===== src/rtl/seq_detect_if.sv =====
// Bus between the control plane / serial source and seq_detect_ctrl.
// The master drives config, run control and serial data; the slave returns status.
interface seq_detect_if #(
    parameter int PAT_W = 5,
    parameter int CNT_W = 8
);
    localparam int LEN_W = $clog2(PAT_W + 1);

    logic             cfg_we;
    logic [PAT_W-1:0] cfg_pattern;
    logic [LEN_W-1:0] cfg_len;
    logic             cfg_overlap;
    logic             start;
    logic             stop;
    logic             x;
    logic             x_valid;
    logic             busy;
    logic             match;
    logic [CNT_W-1:0] match_count;
    logic             count_sat;
    logic             cfg_err;

    modport master (
        output cfg_we, cfg_pattern, cfg_len, cfg_overlap, start, stop, x, x_valid,
        input  busy, match, match_count, count_sat, cfg_err
    );

    modport slave (
        input  cfg_we, cfg_pattern, cfg_len, cfg_overlap, start, stop, x, x_valid,
        output busy, match, match_count, count_sat, cfg_err
    );
endinterface


===== src/rtl/seq_detect_ctrl.sv =====
// Programmable serial-pattern detector: IDLE/RUN controller, runtime pattern
// config, overlap/non-overlap matching and a saturating match counter.
module seq_detect_ctrl #(
    parameter int PAT_W = 5,
    parameter int CNT_W = 8
) (
    input  logic         clk,
    input  logic         rst,
    seq_detect_if.slave  io
);
    localparam int LEN_W = $clog2(PAT_W + 1);
    localparam logic [PAT_W-1:0] RST_PAT = PAT_W'(5'b11101);
    localparam logic [LEN_W-1:0] RST_LEN = LEN_W'((PAT_W < 5) ? PAT_W : 5);

    typedef enum logic {S_IDLE, S_RUN} state_t;

    state_t           r_state;
    logic [PAT_W-1:0] r_pattern;
    logic [LEN_W-1:0] r_len;
    logic             r_overlap;
    logic [PAT_W-1:0] r_hist;
    logic [LEN_W-1:0] r_fill;
    logic             r_busy;
    logic             r_match;
    logic [CNT_W-1:0] r_count;
    logic             r_sat;
    logic             r_cfg_err;

    logic [PAT_W-1:0] w_window;
    logic [PAT_W-1:0] w_mask;
    logic [LEN_W:0]   w_fill_inc;
    logic [LEN_W-1:0] w_fill_next;
    logic             w_len_ok;
    logic             w_hit;

    // Newest bit sits at bit 0, so pattern bit [len-1] lines up with the oldest bit.
    generate
        if (PAT_W == 1) begin : g_win1
            assign w_window = io.x;
        end else begin : g_winn
            assign w_window = {r_hist[PAT_W-2:0], io.x};
        end
    endgenerate

    assign w_mask      = ~({PAT_W{1'b1}} << r_len);
    assign w_fill_inc  = {1'b0, r_fill} + (LEN_W+1)'(1);
    assign w_fill_next = (w_fill_inc > {1'b0, r_len}) ? r_len : w_fill_inc[LEN_W-1:0];
    assign w_len_ok    = (io.cfg_len != '0) && (32'(io.cfg_len) <= 32'(PAT_W));
    assign w_hit       = (w_fill_inc >= {1'b0, r_len}) &&
                         ((w_window & w_mask) == (r_pattern & w_mask));

    always_ff @(posedge clk) begin
        if (rst) begin
            r_state   <= S_IDLE;
            r_pattern <= RST_PAT;
            r_len     <= RST_LEN;
            r_overlap <= 1'b1;
            r_hist    <= '0;
            r_fill    <= '0;
            r_busy    <= 1'b0;
            r_match   <= 1'b0;
            r_count   <= '0;
            r_sat     <= 1'b0;
            r_cfg_err <= 1'b0;
        end else begin
            r_match   <= 1'b0;
            r_cfg_err <= 1'b0;
            case (r_state)
                S_IDLE: begin
                    if (io.cfg_we) begin
                        if (w_len_ok) begin
                            r_pattern <= io.cfg_pattern;
                            r_len     <= io.cfg_len;
                            r_overlap <= io.cfg_overlap;
                        end else begin
                            r_cfg_err <= 1'b1;
                        end
                    end
                    if (io.start) begin
                        r_state <= S_RUN;
                        r_busy  <= 1'b1;
                        r_hist  <= '0;
                        r_fill  <= '0;
                        r_count <= '0;
                        r_sat   <= 1'b0;
                    end
                end
                S_RUN: begin
                    if (io.cfg_we)
                        r_cfg_err <= 1'b1;
                    if (io.stop) begin
                        r_state <= S_IDLE;
                        r_busy  <= 1'b0;
                    end else if (io.x_valid) begin
                        r_hist <= w_window;
                        if (w_hit) begin
                            r_match <= 1'b1;
                            if (&r_count)
                                r_sat <= 1'b1;
                            else
                                r_count <= r_count + CNT_W'(1);
                            // Non-overlap forces a full fresh pattern before the next hit.
                            r_fill <= r_overlap ? r_len : '0;
                        end else begin
                            r_fill <= w_fill_next;
                        end
                    end
                end
                default: r_state <= S_IDLE;
            endcase
        end
    end

    assign io.busy        = r_busy;
    assign io.match       = r_match;
    assign io.match_count = r_count;
    assign io.count_sat   = r_sat;
    assign io.cfg_err     = r_cfg_err;
endmodule

===== src/flat_wrapper.sv =====
// flat-port wrapper written by rule: the top's interface ports become plain ports
module seq_detect_ctrl_flat 
#(
    parameter int PAT_W = 5,
    parameter int CNT_W = 8
)
  (clk, rst, io_cfg_we, io_cfg_pattern, io_cfg_len, io_cfg_overlap, io_start, io_stop, io_x, io_x_valid, io_busy, io_match, io_match_count, io_count_sat, io_cfg_err);
  seq_detect_if #(.PAT_W(PAT_W), .CNT_W(CNT_W)) io_i ();
  input  logic clk;
  input  logic rst;
  input wire logic [$bits(io_i.cfg_we)-1:0] io_cfg_we;
  input wire logic [$bits(io_i.cfg_pattern)-1:0] io_cfg_pattern;
  input wire logic [$bits(io_i.cfg_len)-1:0] io_cfg_len;
  input wire logic [$bits(io_i.cfg_overlap)-1:0] io_cfg_overlap;
  input wire logic [$bits(io_i.start)-1:0] io_start;
  input wire logic [$bits(io_i.stop)-1:0] io_stop;
  input wire logic [$bits(io_i.x)-1:0] io_x;
  input wire logic [$bits(io_i.x_valid)-1:0] io_x_valid;
  output wire logic [$bits(io_i.busy)-1:0] io_busy;
  output wire logic [$bits(io_i.match)-1:0] io_match;
  output wire logic [$bits(io_i.match_count)-1:0] io_match_count;
  output wire logic [$bits(io_i.count_sat)-1:0] io_count_sat;
  output wire logic [$bits(io_i.cfg_err)-1:0] io_cfg_err;
  assign io_i.cfg_we = io_cfg_we;
  assign io_i.cfg_pattern = io_cfg_pattern;
  assign io_i.cfg_len = io_cfg_len;
  assign io_i.cfg_overlap = io_cfg_overlap;
  assign io_i.start = io_start;
  assign io_i.stop = io_stop;
  assign io_i.x = io_x;
  assign io_i.x_valid = io_x_valid;
  assign io_busy = io_i.busy;
  assign io_match = io_i.match;
  assign io_match_count = io_i.match_count;
  assign io_count_sat = io_i.count_sat;
  assign io_cfg_err = io_i.cfg_err;
  seq_detect_ctrl #(.PAT_W(PAT_W), .CNT_W(CNT_W)) u_core (.clk(clk), .rst(rst), .io(io_i));
endmodule

===== config.mk =====
export PLATFORM = asap7
export DESIGN_NAME = seq_detect_ctrl_flat
export DESIGN_NICKNAME = d
export VERILOG_FILES = /design/src/rtl/seq_detect_if.sv /design/src/rtl/seq_detect_ctrl.sv /design/src/flat_wrapper.sv
export SDC_FILE = /design/constraint.sdc
export NUM_CORES = 1
export LEC_CHECK = 0
export BUFFER_PORTS_ARGS = -buffer_cell BUFx2_ASAP7_75t_R
export CAP_MARGIN = 10
export CELL_PAD_IN_SITES_DETAIL_PLACEMENT = 1
export CELL_PAD_IN_SITES_GLOBAL_PLACEMENT = 1
export CORE_MARGIN = 1
export CORE_UTILIZATION = 45
export CORNER = WC
export CTS_CLUSTER_SIZE = 24
export DETAILED_ROUTE_END_ITERATION = 10
export PLACE_DENSITY = 0.87
export SKIP_LAST_GASP = 1
export SLEW_MARGIN = 15
export SYNTH_ARGS = -nofsm -noshare
export SYNTH_HDL_FRONTEND = slang
export SYNTH_SLANG_ARGS = --single-unit
export TNS_END_PERCENT = 30

===== constraint.sdc =====
# times in ps, capacitances in fF
create_clock -name clk -period 1200 [get_ports clk]
set_clock_uncertainty 20 [all_clocks]
set_input_delay 240 -clock clk [delete_from_list [all_inputs] [get_ports clk]]
set_output_delay 240 -clock clk [all_outputs]
set_load 3 [all_outputs]

Word level (Yosys, flattened, before mapping)
Cells that the tools add are included.
{"block": "totals", "reg_bits": 29, "inputBits": 16, "wordCells": 74}
{"block": "op_classes", "addsub": 2, "order_cmp": 3, "eq_ne": 8, "shift": 1, "muxes": 34, "n_bitwise": 5, "reduce_logical": 10}
{"op": "$mux 8", "n": 5}
{"op": "$mux 3", "n": 6}
{"op": "$pmux 8 s2", "n": 1}
{"op": "$ne 2x2->1 const B", "n": 7}
{"op": "$mux 1", "n": 13}
{"op": "$mux 4", "n": 3}
{"op": "$and 5x5->5", "n": 2}
{"op": "$reduce_and 5->1", "n": 2}
{"op": "$add 8x1->8 const B", "n": 1}
{"op": "$pmux 1 s2", "n": 4}
{"op": "$pmux 4 s2", "n": 1}
{"op": "$reduce_and 8->1", "n": 1}
{"op": "$pmux 3 s2", "n": 1}
{"op": "$reduce_and 3->1", "n": 2}
{"op": "$eq 5x5->1", "n": 1}
{"op": "$not 5->5", "n": 1}
{"op": "$shl 5x3->5 const A", "n": 1}
{"op": "$add 3x1->4 const B", "n": 1}
{"op": "$ge 4x3->1", "n": 1}
{"op": "$gt 4x3->1", "n": 1}
{"op": "$reduce_or 4->1", "n": 1}
{"op": "$le 3x3->1 const B", "n": 1}
{"op": "$reduce_bool 3->1", "n": 1}
{"op": "$logic_and 1x1->1", "n": 2}
{"op": "2 further kinds", "n": 3}

Logic depth before layout (Yosys ltp)
Gate-level depths: netlist of the first run.
{"block": "logic_depth", "word_depth": 9, "ltp_mapped": 8, "ltp_nobuf": 6}

Worst setup path after synthesis of the first run
OpenSTA, ideal clock, no wires.
{"block": "synth_path", "path_type": "input to register", "start": "in io_x", "end": "reg u_core.r_fill[2]", "setup_time_ps": 27.6, "arrival_time_ps": 537.4, "t_required_ps": 1152.4, "path_slack_ps": 615.0, "stages": 7, "path_buffers": 1, "cell_sequence": "XOR2x2 OA211x2 OA222x2 NAND2x1 AO32x1 OA211x2 BUFx2"}
{"block": "synth_via", "elab_chain_len": 7}
{"element": "start, declared", "line_no": "flat_wrapper.sv:17", "text": "input wire logic [$bits(io_i.x)-1:0] io_x;"}
{"element": "$and 5x5->5", "line_no": "seq_detect_ctrl.sv:50", "text": "((w_window & w_mask) == (r_pattern & w_mask));"}
{"element": "$eq 5x5->1", "line_no": "seq_detect_ctrl.sv:50"}
{"element": "$logic_and 1x1->1", "line_no": "seq_detect_ctrl.sv:49", "text": "assign w_hit = (w_fill_inc >= {1'b0, r_len}) &&"}
{"element": "$mux 3", "line_no": "seq_detect_ctrl.sv:96", "text": "if (w_hit) begin"}
{"element": "$mux 3", "line_no": "seq_detect_ctrl.sv:94", "text": "end else if (io.x_valid) begin"}
{"element": "$mux 3", "line_no": "seq_detect_ctrl.sv:91", "text": "if (io.stop) begin"}
{"element": "$pmux 3 s2", "line_no": "seq_detect_ctrl.sv:68", "text": "case (r_state)"}
{"element": "end signal, assigned", "line_no": "seq_detect_ctrl.sv:103", "text": "r_fill <= r_overlap ? r_len : '0;"}
{"element": "end signal, assigned", "line_no": "seq_detect_ctrl.sv:105", "text": "r_fill <= w_fill_next;"}
{"element": "end, declared", "line_no": "seq_detect_ctrl.sv:22", "text": "logic [LEN_W-1:0] r_fill;"}
Every way passes these cells. The select of a mux whose other input is x is not followed.
A chain may end at the register's enable or synchronous reset.

Worst setup path after layout of the first run
{"block": "layout_path", "start": "in io_x", "end": "reg u_core.r_count[0] (netlist: u_core.io.match_count[0])"}
{"block": "layout_via", "elab_chain_len": 5}
{"element": "$and 5x5->5", "line_no": "seq_detect_ctrl.sv:50"}
{"element": "$eq 5x5->1", "line_no": "seq_detect_ctrl.sv:50"}
{"element": "$logic_and 1x1->1", "line_no": "seq_detect_ctrl.sv:49"}
{"element": "$ne 2x2->1 (no source line)"}
{"element": "$reduce_and 5->1 (no source line)"}
{"element": "end signal, assigned", "line_no": "seq_detect_ctrl.sv:101", "text": "r_count <= r_count + CNT_W'(1);"}
{"element": "end, declared", "line_no": "seq_detect_ctrl.sv:25", "text": "logic [CNT_W-1:0] r_count;"}
Every way passes these cells.

==> summary.md, run 1 <==
| Metric | Value |
|---|---|
| Kind of critical path | in -> reg |
| Final setup fails | 0 |
| Std-Cell Rows | 26 |
| R2R depth | 6 |
| Signal arrival time at the worst endpoint | 591 ps |
| H-tree level count | 2 |
| Status | finished, final reports clean |
| Top FF cell, synth | DFFHQNx1 |
| Commonest non-fill, non-tap cell in the layout | BUFx2 |
| Most frequent cells in the layout | BUFx2 (33), DFFHQNx1 (29), INVx1 (26) |
| CTS Sinks | 29 |
| GP Congestion | 0.500 |
| Crit end category | flop |
| Via/cell ratio | 6.57 |
| Final cell utilization of the core | 54.1% |
| Worst path required time | 1234 ps |
| Root buf cell | BUFx2 |
| RSZ-0062 raised after global routing | no |
| Max clock buf depth | 2 |
| Setup_tns | 0 ps |
| Register area share after synthesis | 34.8% |
| Tot Pwr | 47.9 uW |
| Die X-Extent | 9.35 um |
| Share of cells above drive strength 1 | 38.1% |
| Area occupied by registers | 8.46 um^2 |
| Non-filler cells, final | 275 |
| Synth warnings | 1 |
| Hold WC Path Type | reg -> reg |
| Fin. Hold Viols | 0 |
| Die height | 9.35 um |
| Hold slack final | 59.8 ps |
| # Post-CTS Setup Buffers | 0 |
| Max Freq | 1800 MHz |
| Placed Cells | 267 |
| Final max-slew violation count | 0 |
| Synthesized net count | 215 |
| Wirelength per Cell | 1.76 um |
| PortBufs | 27 |
| Syn avg cell area | 0.122 um^2 |
| Area Overhead vs Synth | 13.9% |
| Die area | 87.4 um^2 |
| Global-route wire length before repair | 787 um |
| Clock insertion delay at the later pin of the skew report | 76 ps |
| Slew margin rel. | 43.8% |
| Gate Count Post-Synth | 199 |
| Post-DRT Antenna Nets | 0 |
| Post-Syn Area | 24.3 um^2 |
| Post-Route WL | 485 um |
| PD cells | 1730 mW/mm^2 |
| Post-cts sizing count | 0 |
| Core area | 51.2 um^2 |
| Yosys reg bits | 29 |
| Crit path launch type | input port |
| Max-cap viol count | 0 |
| Antenna diode instance count | 0 |
| TritonRoute pass-1 iters | 2 |
| Initial Util | 47.5% |
| Total Routing Usage GR | 7.04% |
| Area of the multi-input gates | 13.8 um^2 |
| CTS tree | built |
| Vias in the first global route | 1785 |
| Final min period | 557 ps |
| Distinct cells, synth | 30 |
| DRC Markers | 0 |
| Worst-path maximum fanout | 9 |
| Crit share post-route | 46.4% |
| Hold depth | 1 |
| Post-synth ARST share | 0% |
| R2R setup slack | 675 ps |
| Clock transition at path regs | 42 ps |
| Largest net degree at the start of global routing | 23 |
| Total I/O pin count | 28 |
| Hold buffer count at cts | 0 |
| TritonCTS Buffers | 5 |
| Worst slew pin tran | 180 ps |
| Drt initial violations | 48 |
| Nets | 238 |
| Fillcell total | 380 |
| DP HPWL | 370 um |
| Routed via count | 1806 |
| Leakage | 351 nW |
| Max IR drop VDD | 346 uV |
| Total gr overflow | 0 |
## flip-flops by register name (all words and copies together), names as in the netlist
name                   flops
u_core.io.busy             1
u_core.io.cfg_err          1
u_core.io.count_sat        1
u_core.io.match            1
u_core.io.match_count      8
u_core.r_fill              3
u_core.r_hist              4
u_core.r_len               3
u_core.r_overlap           1
u_core.r_pattern           5
u_core.r_state             1
## kinds of logic (layout without fill, tap and decap cells)
kind of cell | Yosys count | after routing | share of synthesized area, %
compound gates | 55 | 55 | 24.9
buf+inv | 37 | 61 | 8.57
xor+xnor | 7 | 7 | 4.62
simple gates | 69 | 69 | 26.0
flops | 29 | 29 | 34.8
fa+ha+maj | 2 | 2 | 1.08
## cell type report
class | count | area share [%]
Clock buffer | 8 | 3.05
Tap cell | 52 | 5.47
Timing Repair Buffer | 27 | 7.11
Multi-Input combinational cell | 133 | 49.7
Sequential cell | 29 | 30.5
Inverter | 26 | 4.11
## through the flow
step                      setup slack, ps  cell area [um^2]
final                                 643              27.7
after global routing                  640              27.7
after CTS                             647              27.7
after detailed placement              560              26.9
after global placement                564              26.9
after floorplan                       615              24.3
## worst paths after layout
kind | endpoint | start
setup / recovery | u_core.io.match_count[0] | io_x
hold / removal | u_core.r_hist[3] | u_core.r_hist[3]
setup reg to reg | u_core.io.match_count[0] | u_core.r_len[2]
hold reg to reg | u_core.r_hist[3] | u_core.r_hist[3]
## cell usage after synthesis, types with 4 or more instances
master | n | area [um^2]
NAND2x1 | 13 | 1.14
BUFx2 | 9 | 0.656
AOI21x1 | 5 | 0.583
AND3x1 | 6 | 0.525
AO21x1 | 20 | 1.75
OR3x1 | 13 | 1.14
OR2x2 | 9 | 0.787
INVx1 | 26 | 1.14
DFFHQNx1 | 29 | 8.46
OAI21x1 | 4 | 0.467
OA211x2 | 8 | 0.933
AND2x2 | 8 | 0.700
OR4x1 | 4 | 0.408
NOR2x1 | 10 | 0.875
OA21x2 | 8 | 0.816
XNOR2x2 | 6 | 0.962
## critical path, cell delays in order
cell	delay (ps)
BUFx2	26
XOR2x2	51
OA211x2	39
OA222x2	56
AND4x1	90
AND4x2	64
AO21x1	25
## power by group
group / internal (mW) / switching, mW / total, mW
Combinational: 0.00305 / 0.00315 / 0.00646
Sequential: 0.0232 / 0.000818 / 0.0241
Clock: 0.00938 / 0.00791 / 0.0173
Total: 0.0357 / 0.0119 / 0.0479
## metal layers
layer / GRT usage, % / up-vias / wire length [um]
M7: 0 / - / 0
M1: - / 727 / -
M2: 15.1 / 981 / 198
M5: 3.77 / 0 / 25
M6: 0 / 0 / 0
M4: 1.78 / 25 / 25
M3: 13.7 / 73 / 236
No activity file was read; power rests on OpenSTA's default activity.
==> inputs of run 2 (changes only) <==
--- a/config.mk
+++ b/config.mk
@@ -5,6 +5,7 @@
 export SDC_FILE = /design/constraint.sdc
 export NUM_CORES = 1
 export LEC_CHECK = 0
+export ABC_AREA = 1
 export BUFFER_PORTS_ARGS = -buffer_cell BUFx2_ASAP7_75t_R
 export CAP_MARGIN = 10
 export CELL_PAD_IN_SITES_DETAIL_PLACEMENT = 1
@@ -14,7 +15,7 @@
 export CORNER = WC
 export CTS_CLUSTER_SIZE = 24
 export DETAILED_ROUTE_END_ITERATION = 10
-export PLACE_DENSITY = 0.87
+export PLACE_DENSITY = 0.85
 export SKIP_LAST_GASP = 1
 export SLEW_MARGIN = 15
 export SYNTH_ARGS = -nofsm -noshare
==> constraint.sdc (replaced) <==
# times in ps, capacitances in fF
create_clock -name clk -period 540 [get_ports clk]
set_clock_uncertainty 20 [all_clocks]
set_input_delay 108 -clock clk [delete_from_list [all_inputs] [get_ports clk]]
set_output_delay 108 -clock clk [all_outputs]
set_load 3 [all_outputs]
==> run 2 against run 1 <==
Power is 140% higher. Critical path depth is 1 higher. Sequential power is 140% higher. Non-clock buffer count is 4 higher. Final area is 15% higher. Global-route usage is 0.79 points lower. Synthesized area is 20% higher. Clock power is 60% higher. Sequential share of layout area is 4.0 points lower. Die area is 15% higher. Register-to-register slack worse by 650 ps. Combinational power grew to 4.9 times the previous value.
==> summary.md, run 2 <==
| Metric | Value |
|---|---|
| Status | finished, final reports clean |
| Placed Cells | 313 (+17%) |
| Most frequent cells in the layout | BUFx2 (36), INVx1 (32), DFFHQNx1 (29) |
| Initial Util | 46.5% (-1.0 points) |
| Largest net degree at the start of global routing | 17 (-26%) |
| Final max-slew violation count | 0 (unchanged) |
| Post-DRT Antenna Nets | 0 (unchanged) |
| Post-Route WL | 478 um (-1.4%) |
| Wirelength per Cell | 1.49 um (-15%) |
| Post-Syn Area | 29.1 um^2 (+20%) |
| M4 WL | 31 um (+24%) |
| Std-Cell Rows | 29 (+12%) |
| Total Routing Usage GR | 6.26% (-0.79 points) |
| Post-synth ARST share | 0% (unchanged) |
| Worst path required time | 571 ps (-664 ps) |
| Synthesized net count | 256 (+19%) |
| Root buf cell | BUFx2 |
| Non-filler cells, final | 320 (+16%) |
| Synth top cells by count | INVx1 (32), DFFHQNx1 (29), NAND2x1 (26) |
| H-tree level count | 2 (unchanged) |
| Crit end category | flop |
| RSZ-0062 raised after global routing | no |
| Post-synth top area share | 29.1% (-5.7 points) |
| Slew margin rel. | 38.6% (-5.2 points) |
| GP Congestion | 0.530 (+6.1%) |
| Kind of critical path | reg -> reg |
| Gate Count Post-Synth | 240 (+21%) |
| WL M3 | 236 um (unchanged) |
| DRC Markers | 0 (unchanged) |
| Worst slew pin tran | 196 ps (+16.5 ps) |
| Setup Slack @ Placement | 35.9 ps (-524 ps) |
| Die area | 101 um^2 (+15%) |
| Die height | 10.0 um (+7.4%) |
| Syn avg cell area | 0.121 um^2 (-0.78%) |
| CTS Sinks | 29 (unchanged) |
| Clock transition at path regs | 42 ps (about the same) |
| Crit share post-route | 95.1% |
| Max clock buf depth | 2 (unchanged) |
| Fin. Hold Viols | 0 (unchanged) |
| Crit path launch type | flop |
| Final setup fails | 0 (unchanged) |
| Clock insertion delay at the later pin of the skew report | 73 ps (-3 ps) |
| Area Overhead vs Synth | 9.72% |
| Drt initial violations | 13 (-73%) |
| Synth warnings | 1 (unchanged) |
| Wire length on M2 | 193 um (-2.5%) |
| Signal arrival time at the worst endpoint | 544 ps (-47 ps) |
| Vias in the first global route | 1863 (+4.4%) |
| Via/cell ratio | 5.81 (-12%) |
| Antenna diode instance count | 0 (unchanged) |
| Total gr overflow | 0 (unchanged) |
| Worst-path maximum fanout | 12 (+3) |
| DP HPWL | 396 um (+7.2%) |
| Synth area leader | DFFHQNx1 |
| Max-cap viol count | 0 (unchanged) |
| Nets | 278 (+17%) |
| Share of cells above drive strength 1 | 34.0% (-4.1 points) |
| Final min period | 514 ps |
| Distinct cells, synth | 29 (-3.3%) |
| Worst hold start | io_cfg_we |
| Top FF cell, synth | DFFHQNx1 |
| Synth top area cells | DFFHQNx1 (29%), NAND2x1 (7.8%), OAI21x1 (6.8%), NOR2x1 (6.3%), AOI21x1 (5.6%) |
| PD cells | 3620 mW/mm^2 (+110%) |
| CP startpoint | u_core.r_fill[0] |
| Total I/O pin count | 28 (unchanged) |
| TritonCTS Buffers | 5 (unchanged) |
| Leakage | 367 nW (+4.7%) |
| CTS tree | built |
| Core area | 62.6 um^2 (+22%) |
| Max reg flops | 8 (unchanged) |
| Commonest non-fill, non-tap cell in the layout | BUFx2 |
| Hold buffer count at cts | 0 (unchanged) |
| PortBufs | 27 (unchanged) |
| Yosys reg bits | 29 (unchanged) |
| Max IR drop VDD | 789 uV (+130%) |
| Die X-Extent | 10.0 um (+7.4%) |
| Setup_tns | 0 ps (unchanged) |
| Top-count cell post-synth | INVx1 |
| Register area share after synthesis | 29.1% (-5.7 points) |
| # Post-CTS Setup Buffers | 0 (unchanged) |
| Hold WC Path Type | in -> reg |
| Routed via count | 1858 (+2.9%) |
| Worst R2R Start | u_core.r_fill[0] |
| Max Freq | 1950 MHz |
| Post-cts sizing count | 0 (unchanged) |
| Worst setup slack after layout | 26.5 ps (-617 ps) |
| TritonRoute pass-1 iters | 2 (unchanged) |
| Global-route wire length before repair | 804 um (+2.2%) |
run 2: cell types whose count changed in the layout (fill, tap and decap cells not counted), moves of 7 or more:
cell / before / now
AO21x1: 20 / 5
NAND2x1: 13 / 26
OAI21x1: 4 / 17
NOR2x1: 10 / 21
AOI21x1: 5 / 14
OR2x2: 9 / 0
NAND3x1: 0 / 8
AND2x2: 8 / 15
NOR2x2: 0 / 7
run 2: final cells by class:
cell class	instances	area [um^2]
Clock buffer	7	0.554
Fill cell	455	30.6
Inverter	37	1.71
Multi-Input combinational cell	158	17.2
Sequential cell	29	8.46
Tap cell	58	1.69
Timing Repair Buffer	31	2.27
run 2: worst max-delay path: stages (launching register included):
cell and delay, ps:
DFFHQNx1 141, NOR3x1 68, OAI21x1 49, AOI21x1 46, OAI21x1 34, NAND3x1 18, BUFx3 48, AND2x2 46
NOR2x2 15
run 2: metrics by stage:
stage	hold WS [ps]	util [%]	power (mW)	instance area (um^2)
floorplan	55.6	-	0.0863	29.1
CTS	36.6	51.0	0.116	31.9
detailed placement	59.7	50.1	0.0902	31.4
global route	31.8	51.0	0.120	31.9
finish	38.4	51.0	0.116	31.9
global placement	58.8	50.1	0.0897	31.4
run 2: where the power goes:
| part | internal (mW) | leakage (nW) | total [mW] | switching [mW] |
|---|---|---|---|---|
| Clock | 0.0114 | 7.54 | 0.0276 | 0.0162 |
| Combinational | 0.0140 | 279 | 0.0314 | 0.0171 |
| Sequential | 0.0533 | 81.1 | 0.0567 | 0.00327 |
run 2: path summary, 6_finish.rpt:
check / slack [ps] / end / depth (start not counted)
worst min-delay path: 38 / u_core.io.cfg_err / 2
worst max-delay path: 26 / u_core.io.match_count[0] / 8
worst max register to register: 26 / u_core.io.match_count[0] / 8
worst min register to register: 58 / u_core.io.count_sat / 1
run 2: cells by family (layout without fill, tap and decap cells):
kind of cell             count (synthesis)  after routing  share of synthesized area [%]
AND/OR/NAND/NOR                         99             99                           34.8
buffers and inverters                   53             75                           11.7
AO/OA/AOI/OAI                           49             49                           19.0
flip-flops                              29             29                           29.1
XOR/XNOR                                 9              9                           4.96
adder cells (fa/ha/maj)                  1              1                          0.451
run 2: metal layers:
| layer | part of all wire [%] | up-vias | global-route usage [%] |
|---|---|---|---|
| M6 | 0 | 0 | 0 |
| M2 | 40 | 975 | 13.0 |
| M3 | 49 | 66 | 12.9 |
| M5 | 3.6 | 0 | 2.26 |
| M1 | - | 795 | - |
| M4 | 6.5 | 22 | 2.20 |
| M7 | 0 | - | 0 |
==> inputs of run 3 (changes only) <==
--- a/config.mk
+++ b/config.mk
@@ -5,13 +5,12 @@
 export SDC_FILE = /design/constraint.sdc
 export NUM_CORES = 1
 export LEC_CHECK = 0
-export ABC_AREA = 1
 export BUFFER_PORTS_ARGS = -buffer_cell BUFx2_ASAP7_75t_R
 export CAP_MARGIN = 10
 export CELL_PAD_IN_SITES_DETAIL_PLACEMENT = 1
 export CELL_PAD_IN_SITES_GLOBAL_PLACEMENT = 1
 export CORE_MARGIN = 1
-export CORE_UTILIZATION = 45
+export CORE_UTILIZATION = 44
 export CORNER = WC
 export CTS_CLUSTER_SIZE = 24
 export DETAILED_ROUTE_END_ITERATION = 10
==> run 3 against run 2 <==
Global-route usage rose by 0.49 points. Critical endpoint is now u_core.r_fill[2]. Sequential share of layout area rose by 3.6 points. Largest power group unchanged. Critical path depth fell by 1. Fmax rose by 5.7%. Largest cell class unchanged. Utilization rose by 1.0 points.
==> summary.md, run 3 (synthesized netlist as in run 1, its figures left out) <==
| Metric | Value |
|---|---|
| Setup_tns | 0 ps (unchanged) |
| Placed Cells | 277 (-12%) |
| Slew margin rel. | 49.8% (+11 points) |
| Core area | 53.9 um^2 (-14%) |
| Most frequent cells in the layout | BUFx2 (43), DFFHQNx1 (29), INVx1 (26) |
| Hold WC Path Type | in -> reg |
| PortBufs | 27 (unchanged) |
| Signal arrival time at the worst endpoint | 517 ps (-27 ps) |
| Max Freq | 2060 MHz (+5.7%) |
| Setup Slack @ Placement | 28.6 ps (-7.30 ps) |
| Worst setup slack after layout | 54.4 ps (+27.9 ps) |
| Die X-Extent | 9.43 um (-6.0%) |
| Status | finished, final reports clean |
| Max clock buf depth | 2 (unchanged) |
| Post-cts sizing count | 0 (unchanged) |
| Worst slew pin tran | 161 ps (-35.8 ps) |
| Switch share | 26.3% (-5.3 points) |
| CTS Sinks | 29 (unchanged) |
| Total I/O pin count | 28 (unchanged) |
| Std-Cell Rows | 27 (-6.9%) |
| Routed via count | 1790 (-3.7%) |
| Sequential Power Share | 55.7% (+6.7 points) |
| Drt initial violations | 32 (+19) |
| Final min period | 486 ps (-27.9 ps) |
| Post-DRT Antenna Nets | 0 (unchanged) |
| TritonRoute pass-1 iters | 2 (unchanged) |
| Die area | 89.0 um^2 (-12%) |
| Final max-slew violation count | 0 (unchanged) |
| Switching power | 25.1 uW (-31%) |
| CTS tree | built |
| Max-cap viol count | 0 (unchanged) |
| Initial Util | 45.1% (-1.4 points) |
| Post-Route WL | 453 um (-5.2%) |
| Area Overhead vs Synth | 15.5% |
| Nets | 246 (-12%) |
| Largest net degree at the start of global routing | 15 (-2) |
| Total Routing Usage GR | 6.74% (+0.49 points) |
| Wirelength per Cell | 1.59 um (+6.4%) |
| Global-route wire length before repair | 774 um (-3.7%) |
| Vias in the first global route | 1845 (-0.97%) |
| H-tree level count | 2 (unchanged) |
| Worst-path maximum fanout | 8 (-4) |
| Total gr overflow | 0 (unchanged) |
| GP Congestion | 0.509 (-4.1%) |
| Crit end category | flop |
| # Post-CTS Setup Buffers | 0 (unchanged) |
| Fillcell total | 395 (-13%) |
| Via/cell ratio | 6.28 (+8.2%) |
| DRC Markers | 0 (unchanged) |
| Kind of critical path | reg -> reg |
| Commonest non-fill, non-tap cell in the layout | BUFx2 |
| RSZ-0062 raised after global routing | no |
| TritonCTS Buffers | 5 (unchanged) |
| Comb pwr share | 15.1% (-12 points) |
| Max IR drop VDD | 738 uV (-6.5%) |
| Non-filler cells, final | 285 (-11%) |
| Crit path launch type | flop |
| Hold buffer count at cts | 0 (unchanged) |
| Clock insertion delay at the later pin of the skew report | 73 ps (about the same) |
| PD cells | 3410 mW/mm^2 (-5.9%) |
| Leakage | 355 nW (-3.2%) |
| Share of cells above drive strength 1 | 40.3% (+6.3 points) |
| Final setup fails | 0 (unchanged) |
| Crit share post-route | 89.9% (-5.2 points) |
| Clock transition at path regs | 43 ps (about the same) |
| Root buf cell | BUFx2 |
| Antenna diode instance count | 0 (unchanged) |
| DP HPWL | 361 um (-9.0%) |
| Fin. Hold Viols | 0 (unchanged) |
| P_int | 70.2 uW (-11%) |
| Worst path required time | 571 ps (about the same) |
| Max reg flops | 8 (unchanged) |
| Clock network power share | 29.2% (+5.3 points) |
| Die height | 9.43 um (-6.0%) |
[run 3: changes by cell type in the layout (fill, tap and decap cells not counted), moves of 7 or more]
cell / change
NOR2x1: -11
NOR2x2: -7
NAND3x1: -8
AO21x1: +15
AOI21x1: -9
OAI21x1: -13
AND2x2: -7
OR2x2: +9
NAND2x1: -13
BUFx2: +7
[run 3: path summary, 6_finish.rpt]
check | from | to | slack, ps | depth (start not counted)
worst min-delay path | io_cfg_we | u_core.io.cfg_err | 43 | 2
worst min register to register | u_core.io.count_sat | u_core.io.count_sat | 58 | 1
worst max register to register | u_core.r_len[2] | u_core.r_fill[2] | 54 | 7
worst max-delay path | u_core.r_len[2] | u_core.r_fill[2] | 54 | 7
[run 3: critical path, stage by stage, from the launching register on]
cell,delay (ps)
DFFHQNx1,110
INVx1,49
OA211x2,51
AOI211x1,35
BUFx2,50
NAND2x1,57
AO32x1,54
OA211x2,38
[run 3: cell type report]
class / instances / area, um^2 / share of cell area, %
inverter: 26 / 1.14 / 4.05
timing repair buffer: 35 / 2.55 / 9.09
clock buffer: 8 / 0.583 / 2.08
tap: 54 / 1.57 / 5.61
multi-input combinational: 133 / 13.8 / 49.1
sequential: 29 / 8.46 / 30.1
[run 3: stage by stage]
stage / hold WS (ps) / util, % / power [mW] / instance area [um^2]
6_report: 42.9 / 52.1 / 0.0957 / 28.1
5_1_grt: 37.7 / 52.1 / 0.0984 / 28.1
4_1_cts: 40.5 / 52.1 / 0.0962 / 28.1
3_5_place_dp: 60.2 / 51.0 / 0.0699 / 27.5
3_3_place_gp: 59.0 / 51.0 / 0.0698 / 27.5
2_1_floorplan: 56.3 / - / 0.0665 / 24.3
[run 3: per-layer routing]
| metal | vias up | track usage [%] | routed length (um) |
|---|---|---|---|
| M1 | 743 | - | - |
| M2 | 970 | 14.3 | 188 |
| M3 | 49 | 13.7 | 220 |
| M4 | 28 | 1.76 | 21 |
| M5 | 0 | 3.00 | 22 |
| M6 | 0 | 0 | 0 |
| M7 | - | 0 | 0 |
[run 3: power by group through the flow]
stage,Sequential (mW),Clock [mW],Combinational [mW]
6_report,0.0533,0.0280,0.0144
5_1_grt,0.0534,0.0298,0.0153
4_1_cts,0.0533,0.0284,0.0145
3_5_place_dp,0.0554,0,0.0145
3_3_place_gp,0.0554,0,0.0144
2_1_floorplan,0.0550,0,0.0115
